--- config.mk ---
export PLATFORM = ihp-sg13g2
export DESIGN_NAME = instr_fetch_ctrl
export DESIGN_NICKNAME = d
export VERILOG_FILES = /design/src/rtl/instr_fetch_ctrl.sv
export SDC_FILE = /design/constraint.sdc
export NUM_CORES = 1
export LEC_CHECK = 0
export BUFFER_PORTS_ARGS = -buffer_cell sg13g2_buf_2
export CAP_MARGIN = 40
export CELL_PAD_IN_SITES_DETAIL_PLACEMENT = 1
export CELL_PAD_IN_SITES_GLOBAL_PLACEMENT = 1
export CORE_MARGIN = 20
export CORE_UTILIZATION = 45
export CTS_CLUSTER_DIAMETER = 40
export DETAILED_ROUTE_END_ITERATION = 16
export GPL_TIMING_DRIVEN = 0
export PLACE_DENSITY_LB_ADDON = 0.1
export SYNTH_ARGS = -nofsm -noshare
export SYNTH_HDL_FRONTEND = slang
export SYNTH_SLANG_ARGS = --single-unit
export TNS_END_PERCENT = 10
--- constraint.sdc ---
create_clock -name clk -period 1.75 [get_ports clk]
set_input_delay 0.175 -clock clk [delete_from_list [all_inputs] [get_ports clk]]
set_output_delay 0.175 -clock clk [all_outputs]
set_load 0.01 [all_outputs]
--- src/rtl/instr_fetch_ctrl.sv ---
// instr_fetch_ctrl: PC sequencer feeding decode over valid/ready with redirect and delivery count.
// Define IFETCH_WRAP_EN to loop the program instead of draining to DONE.
module instr_fetch_ctrl #(
    parameter int unsigned       ADDR_W     = 8,
    parameter int unsigned       DATA_W     = 8,
    parameter logic [ADDR_W-1:0] RESET_PC   = 8'd0,
    parameter int unsigned       PROG_DEPTH = 6
) (
    input  logic              clk,
    input  logic              rst_n,
    input  logic              start,
    input  logic              redirect_valid,
    input  logic [ADDR_W-1:0] redirect_addr,
    output logic [ADDR_W-1:0] instruction_address,
    input  logic [DATA_W-1:0] instruction_data,
    output logic              inst_valid,
    output logic [DATA_W-1:0] inst_data,
    output logic [ADDR_W-1:0] inst_pc,
    input  logic              inst_ready,
    output logic              busy,
    output logic              done,
    output logic              err,
    output logic [7:0]        fetch_count
);
    typedef enum logic [1:0] {IDLE, RUN, DRAIN, DONE} state_t;

    localparam logic [ADDR_W-1:0] LAST_PC = RESET_PC + ADDR_W'(PROG_DEPTH - 1);

    state_t            state_q;
    logic [ADDR_W-1:0] pc_q;
    logic [ADDR_W-1:0] pc_d;
    logic [ADDR_W-1:0] inst_pc_q;
    logic [DATA_W-1:0] inst_data_q;
    logic              inst_valid_q;
    logic              busy_q;
    logic              done_q;
    logic              err_q;
    logic [7:0]        fetch_count_q;
    logic [ADDR_W-1:0] rel;
    logic              hs;
    logic              slot_free;
    logic              at_last;
    logic              in_range;

    assign hs        = inst_valid_q && inst_ready;
    assign slot_free = !inst_valid_q || inst_ready;
    assign at_last   = pc_q == LAST_PC;
    assign rel       = redirect_addr - RESET_PC;
    assign in_range  = {1'b0, rel} < (ADDR_W + 1)'(PROG_DEPTH);
`ifdef IFETCH_WRAP_EN
    assign pc_d = at_last ? RESET_PC : pc_q + ADDR_W'(1);
`else
    // PC parks on the last word; DRAIN/DONE never fetch again
    assign pc_d = at_last ? pc_q : pc_q + ADDR_W'(1);
`endif

    always_ff @(posedge clk or negedge rst_n) begin
        if (!rst_n) begin
            state_q       <= IDLE;
            pc_q          <= RESET_PC;
            inst_valid_q  <= 1'b0;
            inst_data_q   <= '0;
            inst_pc_q     <= '0;
            busy_q        <= 1'b0;
            done_q        <= 1'b0;
            err_q         <= 1'b0;
            fetch_count_q <= '0;
        end else begin
            if (hs && fetch_count_q != 8'hFF) fetch_count_q <= fetch_count_q + 8'd1;
            case (state_q)
                IDLE, DONE: begin
                    if (start) begin
                        state_q       <= RUN;
                        pc_q          <= RESET_PC;
                        err_q         <= 1'b0;
                        fetch_count_q <= '0;
                        busy_q        <= 1'b1;
                        done_q        <= 1'b0;
                    end
                end
                RUN, DRAIN: begin
                    if (redirect_valid && in_range) begin
                        state_q      <= RUN;
                        pc_q         <= redirect_addr;
                        inst_valid_q <= 1'b0;
                    end else begin
                        if (redirect_valid) err_q <= 1'b1;
                        if (slot_free && state_q == RUN) begin
                            inst_data_q  <= instruction_data;
                            inst_pc_q    <= pc_q;
                            inst_valid_q <= 1'b1;
                            pc_q         <= pc_d;
`ifndef IFETCH_WRAP_EN
                            if (at_last) state_q <= DRAIN;
`endif
                        end else if (slot_free) begin
                            inst_valid_q <= 1'b0;
                            state_q      <= DONE;
                            busy_q       <= 1'b0;
                            done_q       <= 1'b1;
                        end
                    end
                end
            endcase
        end
    end

    assign instruction_address = pc_q;
    assign inst_valid          = inst_valid_q;
    assign inst_data           = inst_data_q;
    assign inst_pc             = inst_pc_q;
    assign busy                = busy_q;
    assign done                = done_q;
    assign err                 = err_q;
    assign fetch_count         = fetch_count_q;
endmodule
* Word level (Yosys, flattened, before mapping)
Cells that the tools add are included.
Word-level totals: word-level logic and storage cells 72, flip-flop bits (word level) 38, bits of input ports 21, output and inout port bits 36
Operators by class: equality and inequality tests 14, mux-type cells 29, $lt $le $gt $ge 1, bitwise logic cells 1, $add $sub $neg 2, reduce and logical (&&, ||, !) cells 16
Operator list (number):
- $mux 8 | 7
- $add 8x1->8 const B | 2
- $pmux 8 s2 | 1
- $mux 1 | 12
- $reduce_and 3->1 | 4
- $mux 2 | 5
- $ne 2x2->1 const B | 5
- $eq 8x3->1 const B | 1
- $lt 8x3->1 const B | 1
- $ne 4x4->1 const B | 2
- $ne 8x8->1 const B | 1
- $ne 3x3->1 const B | 2
- $pmux 1 s2 | 3
- $eq 2x2->1 const B | 2
- $logic_and 1x1->1 | 4
- $pmux 2 s2 | 1
- $reduce_and 4->1 | 1
- $reduce_or 2->1 | 2
- $reduce_bool 3->1 | 1
- $eq 2x1->1 const B | 1
- $logic_not 2->1 | 1
- $reduce_and 2->1 | 1
- $logic_not 1->1 | 1
- $logic_or 1x1->1 | 1
- $not 1->1 | 1

* Longest topological paths before layout
Gate-level depths: netlist of run 1.
depth after elaboration 6, gate-level depth with buffers 7, mapped depth without buffers 5

* Worst setup path before layout of run 1
No wires, ideal clock.
path type register -> register, start register inst_valid_q (netlist: inst_valid), end register pc_q[6] (netlist: instruction_address[6]), arrival time 909 ps, library setup time 119 ps, buffers on the path 1, cell stages (with the launch flop) 7, period minus slack after synthesis 1028 ps, required time 1631 ps, slack 722 ps, cells stage by stage dfrbpq_1 > nor2b_1 > buf_2 > nor4_2 > nand2_1 > a21o_1 > a21o_1
On the way: word-level cells in the longest chain between the ends 5
RTL lines:
- from (decl) | RTL line 34 | logic inst_valid_q;
- from (signal assigned) | RTL line 61 | inst_valid_q <= 1'b0;
- from (signal assigned) | RTL line 85 | inst_valid_q <= 1'b0;
- from (signal assigned) | RTL line 91 | inst_valid_q <= 1'b1;
- $logic_not 1->1 | RTL line 46 | assign slot_free = !inst_valid_q || inst_ready;
- $logic_or 1x1->1 | RTL line 46
- $logic_and 1x1->1 | RTL line 88 | if (slot_free && state_q == RUN) begin
- $ne 3x3->1 (no line)
- $reduce_and 3->1 (no line)
- to (signal assigned) | RTL line 84 | pc_q <= redirect_addr;
- to (signal assigned) | RTL line 92 | pc_q <= pc_d;
- to (decl) | RTL line 30 | logic [ADDR_W-1:0] pc_q;
Every way passes these cells. A chain may end at the register's enable or synchronous reset.

* Final worst setup path of run 1
start register inst_valid_q (netlist: inst_valid), end register inst_data_q[3] (netlist: inst_data[3])
On the way: word-level cells in the longest chain between the ends 4
RTL lines:
- $logic_not 1->1 | RTL line 46
- $logic_or 1x1->1 | RTL line 46
- $logic_and 1x1->1 | RTL line 88
- $reduce_and 3->1 (no line)
- to (signal assigned) | RTL line 89 | inst_data_q <= instruction_data;
- to (decl) | RTL line 33 | logic [DATA_W-1:0] inst_data_q;
Every way passes these cells.

==> results of run 1 <==
## power by group through the flow
| stage | clock (mW) | sequential (mW) | combinational (mW) |
|---|---|---|---|
| floorplan | 0 | 1.64 | 0.517 |
| global placement | 0 | 1.61 | 0.838 |
| finish | 0.393 | 1.61 | 0.883 |
| CTS | 0.405 | 1.62 | 0.894 |
| detailed placement | 0 | 1.63 | 0.890 |
| global route | 0.433 | 1.64 | 0.970 |
## cells by family (layout without fill, tap and decap cells)
kind of cell    after synthesis  after routing  synth area share, %
flops                        38             38                 55.6
xor+xnor                      7              7                 3.04
compound gates               35             35                 10.4
buf+inv                      14             93                 3.15
mux                          16             16                 8.68
simple gates                 70             70                 19.1
## worst max-delay path: stages (launching register included)
cell and delay, ps:
dfrbpq_1 240, nor2b_1 120, buf_2 90, buf_1 180, nor2_1 90, nand2b_1 70
buf_4 110, buf_1 210, mux2_1 210
## worst max path at each step
stage                     cells past startpoint  slack (ps)                endpoint  startpoint
after floorplan                               6         720  instruction_address[6]  inst_valid
after global placement                        5         550  instruction_address[0]  state_q[1]
after detailed placement                      8         320            inst_data[3]  inst_valid
after CTS                                     8         300            inst_data[3]  inst_valid
after global routing                          8         200            inst_data[3]  inst_valid
final                                         8         310            inst_data[3]  inst_valid
## cell usage in the layout (no fill, tap or decap), types with 4 or more instances in the layout
cell      netlist  routed
nor4_1          4       4
a22oi_1         5       5
a21o_1          6       6
buf_1           0      12
nor2b_1         6       6
o21ai_1        17      17
buf_4           2      11
nand2_1        17      17
nor2_1         13      13
inv_1           9      11
mux2_1         16      16
xor2_1          5       5
a21oi_1         7       7
nand2b_1        4       4
dfrbpq_1       38      38
nor3_1          6       6
buf_2           3      59
nand3_1         5       5
## state kept, by name, summed over array words and instances, names as in the netlist, 2 cells and up
name,flops
state_q,2
instruction_address,8
inst_data,8
inst_pc,8
fetch_count,8
## Yosys cell counts, types with 4 or more instances
| cell | instances |
|---|---|
| dfrbpq_1 | 38 |
| nand3_1 | 5 |
| nor2_1 | 13 |
| inv_1 | 9 |
| nand2_1 | 17 |
| nand2b_1 | 4 |
| a21oi_1 | 7 |
| o21ai_1 | 17 |
| a22oi_1 | 5 |
| nor2b_1 | 6 |
| mux2_1 | 16 |
| nor3_1 | 6 |
| xor2_1 | 5 |
| nor4_1 | 4 |
| a21o_1 | 6 |
## final cells by class
| class | count | area, um^2 |
|---|---|---|
| plain buffers | 5 | 56.2 |
| clock buffers | 9 | 131 |
| clock inverters | 2 | 10.9 |
| fillers | 470 | 3060 |
| inverters | 9 | 49.0 |
| multi-input cells | 128 | 1380 |
| flip-flops and latches | 38 | 1860 |
| repair buffers | 68 | 595 |
## per-stage QoR
stage                     area, um^2  hold slack [ps]
final                           4080              136
after global placement          3850              272
after CTS                       4080              127
after global routing            4080              123
after floorplan                 3350              272
after detailed placement        3940              287
## metal layers
layer / vias up / wire [um]
Metal4: 0 / 37
Metal2: 722 / 3990
Metal1: 815 / -
Metal3: 10 / 3330
Metal5: - / 0
==> impl_metrics.tcl, run 1 <==
set metrics [dict create \
    syn-instance-count 180 \
    synth_cell_types 28 \
    use_metal2_pct 16.9 \
    metal4_usage_pct 0 \
    stdcell_count 259 \
    path_clk_slew_ps 50 \
    r2r-start "inst_valid" \
    cp-end-kind "flip-flop" \
    synth.avg_cell_area_um2 18.6 \
    period_share_pct 82.4 \
    antennaDiodeCount 0 \
    detail_route.iter0.violations 59 \
    dr_total_vias 1547 \
    power.internal_mw 2.11 \
    slew_headroom_pct 87.4 \
    clockPowerShare_pct 13.6 \
    hold_start "redirect_valid" \
    postCtsHoldBufs 0 \
    fin_crit_ps 1440 \
    grt.overflow.total 0 \
    wirelength_um 7350 \
    tns_ps 0 \
    rsz0062_at_grt "false" \
    hold_violations 0 \
    grt.metal3_usage_pct 10.6 \
    worstPathArrival_ps 1550 \
    cts_tree "built" \
    drv_fanout 0 \
    dieWidth_um 126 \
    crit_path_max_fanout 8 \
    globalRoute.busiestLayer "Metal2" \
    cts_sinks 38 \
    gp_congestion 0.563 \
    drt_first_pass_iters 4 \
    viasPerCell 5.97 \
    worstPathRequired_ps 1850 \
    wl_per_cell_um 28.4 \
    synth_top_area_share_pct 55.6 \
    worst-setup-path-type "flip-flop to flip-flop" \
    pwr-share-seq_pct 55.8 \
    hp-class "input port to flip-flop" \
    nWellTaps 0 \
    grt_antenna_before_repair 0 \
    switching_share_pct 26.9 \
    drive_gt1_share_pct 28.6 \
    setup_viol 0 \
    clockBufferDepth 2 \
    p_sw_mw 0.776 \
    die_h_um 126 \
    grt_pass1_wl_um 11500 \
    power.leakage_nw 189 \
    whs_path_depth 3 \
    ant_nets 0 \
    layout.nets 280 \
    synth-seq-cells 38 \
    utilization_pct 57.1 \
    dpl.hpwl_um 5850 \
    power_mw 2.89 \
    drc_errors 0 \
    synth_flop_cell "dfrbpq_1" \
    maxCapViolations 0 \
    port_buffers 56 \
    max_freq_mhz 694 \
    std_cell_rows 22 \
    slew_viol_final 0 \
    grt_use_total_pct 6.67 \
    core_um2 7150 \
    post-cts-setup-buffers 0 \
    skew_ps 7.57 \
    r2r-end "inst_data[3]" \
    grt_max_degree 9 \
    clk_latency_ps 220 \
    vdd_drop_max_v 0.00363 \
    cts-buffers-inserted 9 \
    dp.cells 248 \
    synth_area_leaders "dfrbpq_1, mux2_1, o21ai_1" \
    powerDensity_nw_per_um2 707 \
    syn_nets 201 \
    root_buffer "buf_4" \
    dpl_worst_slack_ps 321 \
    first_global_vias 1703 \
    worst_pin_slew_ps 316 \
    io_pins 57 \
    cts_resized 0 \
    fp.dieArea_um2 15900 \
    syn_area_um2 3350 \
    final.setup.worst_slack_ps 308 \
    synth_warnings 1 \
    hold_path_end "err" \
    r2r_cells 8 \
    synth_seq_area_share_pct 55.6 \
    cp-start-kind "flip-flop" \
    power_frac_comb_pct 30.6 \
    syn_to_final_growth_pct 22.0 \
    yosysTopAreaCell "dfrbpq_1" \
    outcome "complete, no violations" \
    initial_core_util_pct 46.8 \
    h-tree-depth 3 \
    r2r_slack_ps 310 \
]
Power figures use the tool's default switching activity.
==> inputs of run 2 (changes only) <==
--- a/config.mk
+++ b/config.mk
@@ -10,7 +10,7 @@
 export CELL_PAD_IN_SITES_DETAIL_PLACEMENT = 1
 export CELL_PAD_IN_SITES_GLOBAL_PLACEMENT = 1
 export CORE_MARGIN = 20
-export CORE_UTILIZATION = 45
+export CORE_UTILIZATION = 38
 export CTS_CLUSTER_DIAMETER = 40
 export DETAILED_ROUTE_END_ITERATION = 16
 export GPL_TIMING_DRIVEN = 0
==> constraint.sdc (replaced) <==
create_clock -name clk -period 1.3 [get_ports clk]
set_input_delay 0.13 -clock clk [delete_from_list [all_inputs] [get_ports clk]]
set_output_delay 0.13 -clock clk [all_outputs]
set_load 0.01 [all_outputs]
==> impl_metrics.tcl, run 2 (synthesis gave the netlist of run 1 again) <==
set metrics [dict create \
    grt_antenna_before_repair 0 \
    grt_pass1_wl_um 11400 \
    slew_viol_final 0 \
    powerDensity_nw_per_um2 958 \
    drt_first_pass_iters 3 \
    gp_congestion 0.515 \
    r2r_cells 7 \
    cp-start-kind "flip-flop" \
    worstPathArrival_ps 1310 \
    path_clk_slew_ps 40 \
    hold_violations 0 \
    h-tree-depth 3 \
    layout_commonest_cell "buf_2" \
    fin_crit_ps 1210 \
    die_h_um 134 \
    stdcell_count 261 \
    drive_gt1_share_pct 30.7 \
    dpl.hpwl_um 5710 \
    cts_tree "built" \
    maxCapViolations 0 \
    drv_fanout 0 \
    dpl_worst_slack_ps -141 \
    dp.cells 248 \
    grt_max_degree 9 \
    fin_area_um2 4120 \
    period_share_pct 93.1 \
    dr_total_vias 1560 \
    whs_ps 96.2 \
    root_buffer "buf_4" \
    final.setup.worst_slack_ps 90.2 \
    r2r_slack_ps 90 \
    mostFrequentLayoutCells "buf_2, dfrbpq_1, o21ai_1, nand2_1, mux2_1" \
    grt.overflow.total 0 \
    clk_latency_ps 230 \
    cts_sinks 38 \
    postCtsHoldBufs 0 \
    worstSetupEndpoint "instruction_address[7]" \
    setup_viol 0 \
    power.leakage_nw 272 \
    worstPathCellList "nor2b_1 -> buf_2 -> buf_2 -> nor4_2 -> nand3_1 -> xnor2_1 -> o21ai_1" \
    path_common_cell "buf_2" \
    io_pins 57 \
    std_cell_rows 24 \
    grt_use_total_pct 5.92 \
    crit_family "simple AND/OR/NAND/NOR gates" \
    detail_route.iter0.violations 47 \
    drc_errors 0 \
    cp-end-kind "flip-flop" \
    viasPerCell 5.98 \
    r2r-start "inst_valid" \
    cts-buffers-inserted 9 \
    syn_to_final_growth_pct 23.2 \
    initial_core_util_pct 39.4 \
    nWellTaps 0 \
    crit_slowest_cell "nor4_2" \
    port_buffers 56 \
    critPathLaunch "inst_valid" \
    fp.dieArea_um2 17900 \
    skew_ps 6.64 \
    crit_path_max_fanout 8 \
    place_area_um2 3940 \
    r2r-end "instruction_address[7]" \
    vdd_drop_max_v 0.00399 \
    worst_pin_slew_ps 334 \
    first_global_vias 1756 \
    crit_buf_inv 2 \
    slew_headroom_pct 86.7 \
    layout.nets 282 \
    core_um2 8490 \
    wl_per_cell_um 28.3 \
    outcome "complete, no violations" \
    rsz0062_at_grt "false" \
    slowest_delay_ps 230 \
    utilization_pct 48.5 \
    wirelength_um 7390 \
    dieWidth_um 134 \
    max_freq_mhz 827 \
    ant_nets 0 \
    clockBufferDepth 2 \
    worstPathRequired_ps 1400 \
    cp.depth 7 \
    worst-setup-path-type "flip-flop to flip-flop" \
    hp-class "input port to flip-flop" \
    antennaDiodeCount 0 \
]
[run 2: changes by cell type in the layout (fill, tap and decap cells not counted), sizes merged]
cell and change:
buf +2
[run 2: metrics by stage]
| stage | setup TNS [ps] | total power [mW] |
|---|---|---|
| floorplan | 0 | 2.90 |
| global placement | 0 | 3.33 |
| detailed placement | -1700 | 3.40 |
| CTS | 0 | 3.95 |
| global route | 0 | 4.17 |
| finish | 0 | 3.95 |
[run 2: what timing repair did]
item                       4_1_cts  5_1_grt
gates resized for setup          4        4
gates cloned                     0        0
setup endpoints to repair       19       19
pin swaps                        0        1
setup buffers                    0        2
[run 2: layout make-up]
type / instances / area (um^2)
Timing Repair Buffer: 70 / 628
Inverter: 9 / 49.0
Buffer: 5 / 56.2
Fill cell: 588 / 4370
Sequential cell: 38 / 1860
Clock buffer: 9 / 131
Multi-Input combinational cell: 128 / 1380
Clock inverter: 2 / 10.9
[run 2: how the worst min path moves through the flow]
stage	from	endpoint	slack, ps	cells after the start
finish	instruction_data[5]	inst_data[5]	100	2
global route	instruction_data[5]	inst_data[5]	80	2
CTS	instruction_data[5]	inst_data[5]	80	2
detailed placement	inst_pc[3]	inst_pc[3]	280	2
global placement	inst_pc[3]	inst_pc[3]	270	2
floorplan	rst_n	busy	230	0
[run 2: where the power goes]
part           switching [mW]  internal (mW)  total [mW]
registers               0.157           2.01        2.17
logic                   0.627          0.626        1.25
clock network           0.273          0.258       0.532
total                    1.06           2.89        3.95
[run 2: per-layer routing]
metal	share of wire (%)	vias to the layer above	routed length, um	GRT usage, %
Metal1	-	822	-	-
Metal2	55	734	4060	15.0
Metal3	45	4	3310	9.39
Metal4	0.11	0	8	0
Metal5	0	-	0	0
==> inputs of run 3 (changes only) <==
--- a/config.mk
+++ b/config.mk
@@ -9,12 +9,12 @@
 export CAP_MARGIN = 40
 export CELL_PAD_IN_SITES_DETAIL_PLACEMENT = 1
 export CELL_PAD_IN_SITES_GLOBAL_PLACEMENT = 1
-export CORE_MARGIN = 20
 export CORE_UTILIZATION = 38
 export CTS_CLUSTER_DIAMETER = 40
 export DETAILED_ROUTE_END_ITERATION = 16
 export GPL_TIMING_DRIVEN = 0
 export PLACE_DENSITY_LB_ADDON = 0.1
+export RECOVER_POWER = 100
 export SYNTH_ARGS = -nofsm -noshare
 export SYNTH_HDL_FRONTEND = slang
 export SYNTH_SLANG_ARGS = --single-unit
==> impl_metrics.tcl, run 3 (synthesis gave the netlist of run 1 again) <==
set metrics [dict create \
    outcome "complete, no violations" \
    stdcell_count 261 \
    fin_crit_ps 1210 \
    setup_viol 0 \
    dr_total_vias 1603 \
    slew_headroom_pct 87.9 \
    postCtsHoldBufs 0 \
    worstPathArrival_ps 1320 \
    gp_congestion 0.544 \
    initial_core_util_pct 39.6 \
    fin_area_um2 4050 \
    grt_max_degree 9 \
    slowest_delay_ps 220 \
    hp-class "input port to flip-flop" \
    hold_start "redirect_valid" \
    root_buffer "buf_4" \
    r2r-start "inst_valid" \
    worst-setup-path-type "flip-flop to flip-flop" \
    mostFrequentLayoutCells "buf_1, dfrbpq_1, buf_2" \
    worst_pin_slew_ps 303 \
    worstPathCellList "nor2b_1 -> buf_2 -> buf_2 -> nor2_1 -> nand2b_1 -> buf_4 -> buf_2 -> mux2_1" \
    drt_first_pass_iters 4 \
    max_freq_mhz 828 \
    viasPerCell 6.14 \
    crit_slowest_cell "dfrbpq_2" \
    drv_fanout 0 \
    antennaDiodeCount 0 \
    rsz0062_at_grt "false" \
    drive_gt1_share_pct 16.1 \
    cp-start-kind "flip-flop" \
    cp-end-kind "flip-flop" \
    hold_violations 0 \
    grt.overflow.total 0 \
    slew_viol_final 0 \
    crit_path_max_fanout 8 \
    io_pins 57 \
    grt_antenna_before_repair 0 \
    skew_ps 4.00 \
    wirelength_um 7770 \
    dieWidth_um 129 \
    fp.dieArea_um2 16600 \
    core_um2 8450 \
    syn_to_final_growth_pct 20.9 \
    vdd_drop_max_v 0.00686 \
    h-tree-depth 3 \
    final.setup.worst_slack_ps 91.9 \
    power.leakage_nw 266 \
    tns_ps 0 \
    first_global_vias 1728 \
    detail_route.iter0.violations 119 \
    ant_nets 0 \
    dpl.hpwl_um 6050 \
    std_cell_rows 24 \
    clk_latency_ps 230 \
    drc_errors 0 \
    die_h_um 129 \
    layout.nets 282 \
    cts_sinks 38 \
    powerDensity_nw_per_um2 964 \
    cts_tree "built" \
    period_share_pct 92.9 \
    critPathLaunch "inst_valid" \
    layout_commonest_cell "buf_1" \
    clockBufferDepth 2 \
    grt_pass1_wl_um 12100 \
    power_mw 3.90 \
    worstPathRequired_ps 1410 \
    place_area_um2 3940 \
    dp.cells 248 \
    path_common_cell "buf_2" \
    wl_per_cell_um 29.8 \
    cts-buffers-inserted 9 \
    grt_use_total_pct 6.82 \
    nWellTaps 0 \
    dpl_worst_slack_ps -128 \
    maxCapViolations 0 \
    utilization_pct 47.9 \
    path_clk_slew_ps 40 \
    port_buffers 56 \
    whs_ps 86.0 \
]
## run 3: cell count changes in the layout (fill, tap and decap cells not counted)
cell / change
buf_2: -37
buf_1: +38
buf_4: -1
## run 3: path summary, 6_finish.rpt
kind,endpoint,slack (ps),cells past startpoint
max in group asynchronous,inst_data[3],500,4
min,err,90,3
max,inst_data[4],90,8
max reg2reg,inst_data[4],90,8
min in group asynchronous,fetch_count[5],310,2
min reg2reg,inst_pc[7],290,2
## run 3: what timing repair did
action,CTS,global route
setup buffers,0,2
setup endpoints to repair,17,18
gates resized for setup,4,3
## run 3: critical path: cells and delay by family, from the launching register on
| kind | cells | cell delay (ps) |
|---|---|---|
| buffers and inverters | 4 | 450 |
| and+or+nand+nor | 3 | 230 |
| DFF | 1 | 220 |
| muxes | 1 | 180 |
## run 3: where the power goes
part	total (mW)	switching, mW	internal, mW
combinational	1.19	0.626	0.568
sequential	2.18	0.168	2.01
clock	0.530	0.272	0.258
## run 3: final cells by class
type	count	area [um^2]
flip-flops and latches	38	1860
inverters	9	49.0
multi-input cells	128	1380
fillers	606	4400
clock buffers	9	131
clock inverters	2	10.9
repair buffers	70	557
plain buffers	5	52.6
## run 3: routing by layer
layer   up-vias  global-route usage, %  part of all wire, %  wire [um]
Metal1      818                      -                    -          -
Metal4        0                      0                 0.62         48
Metal5        -                      0                    0          0
Metal2      772                   18.3                   56       4360
Metal3       13                   9.94                   43       3360
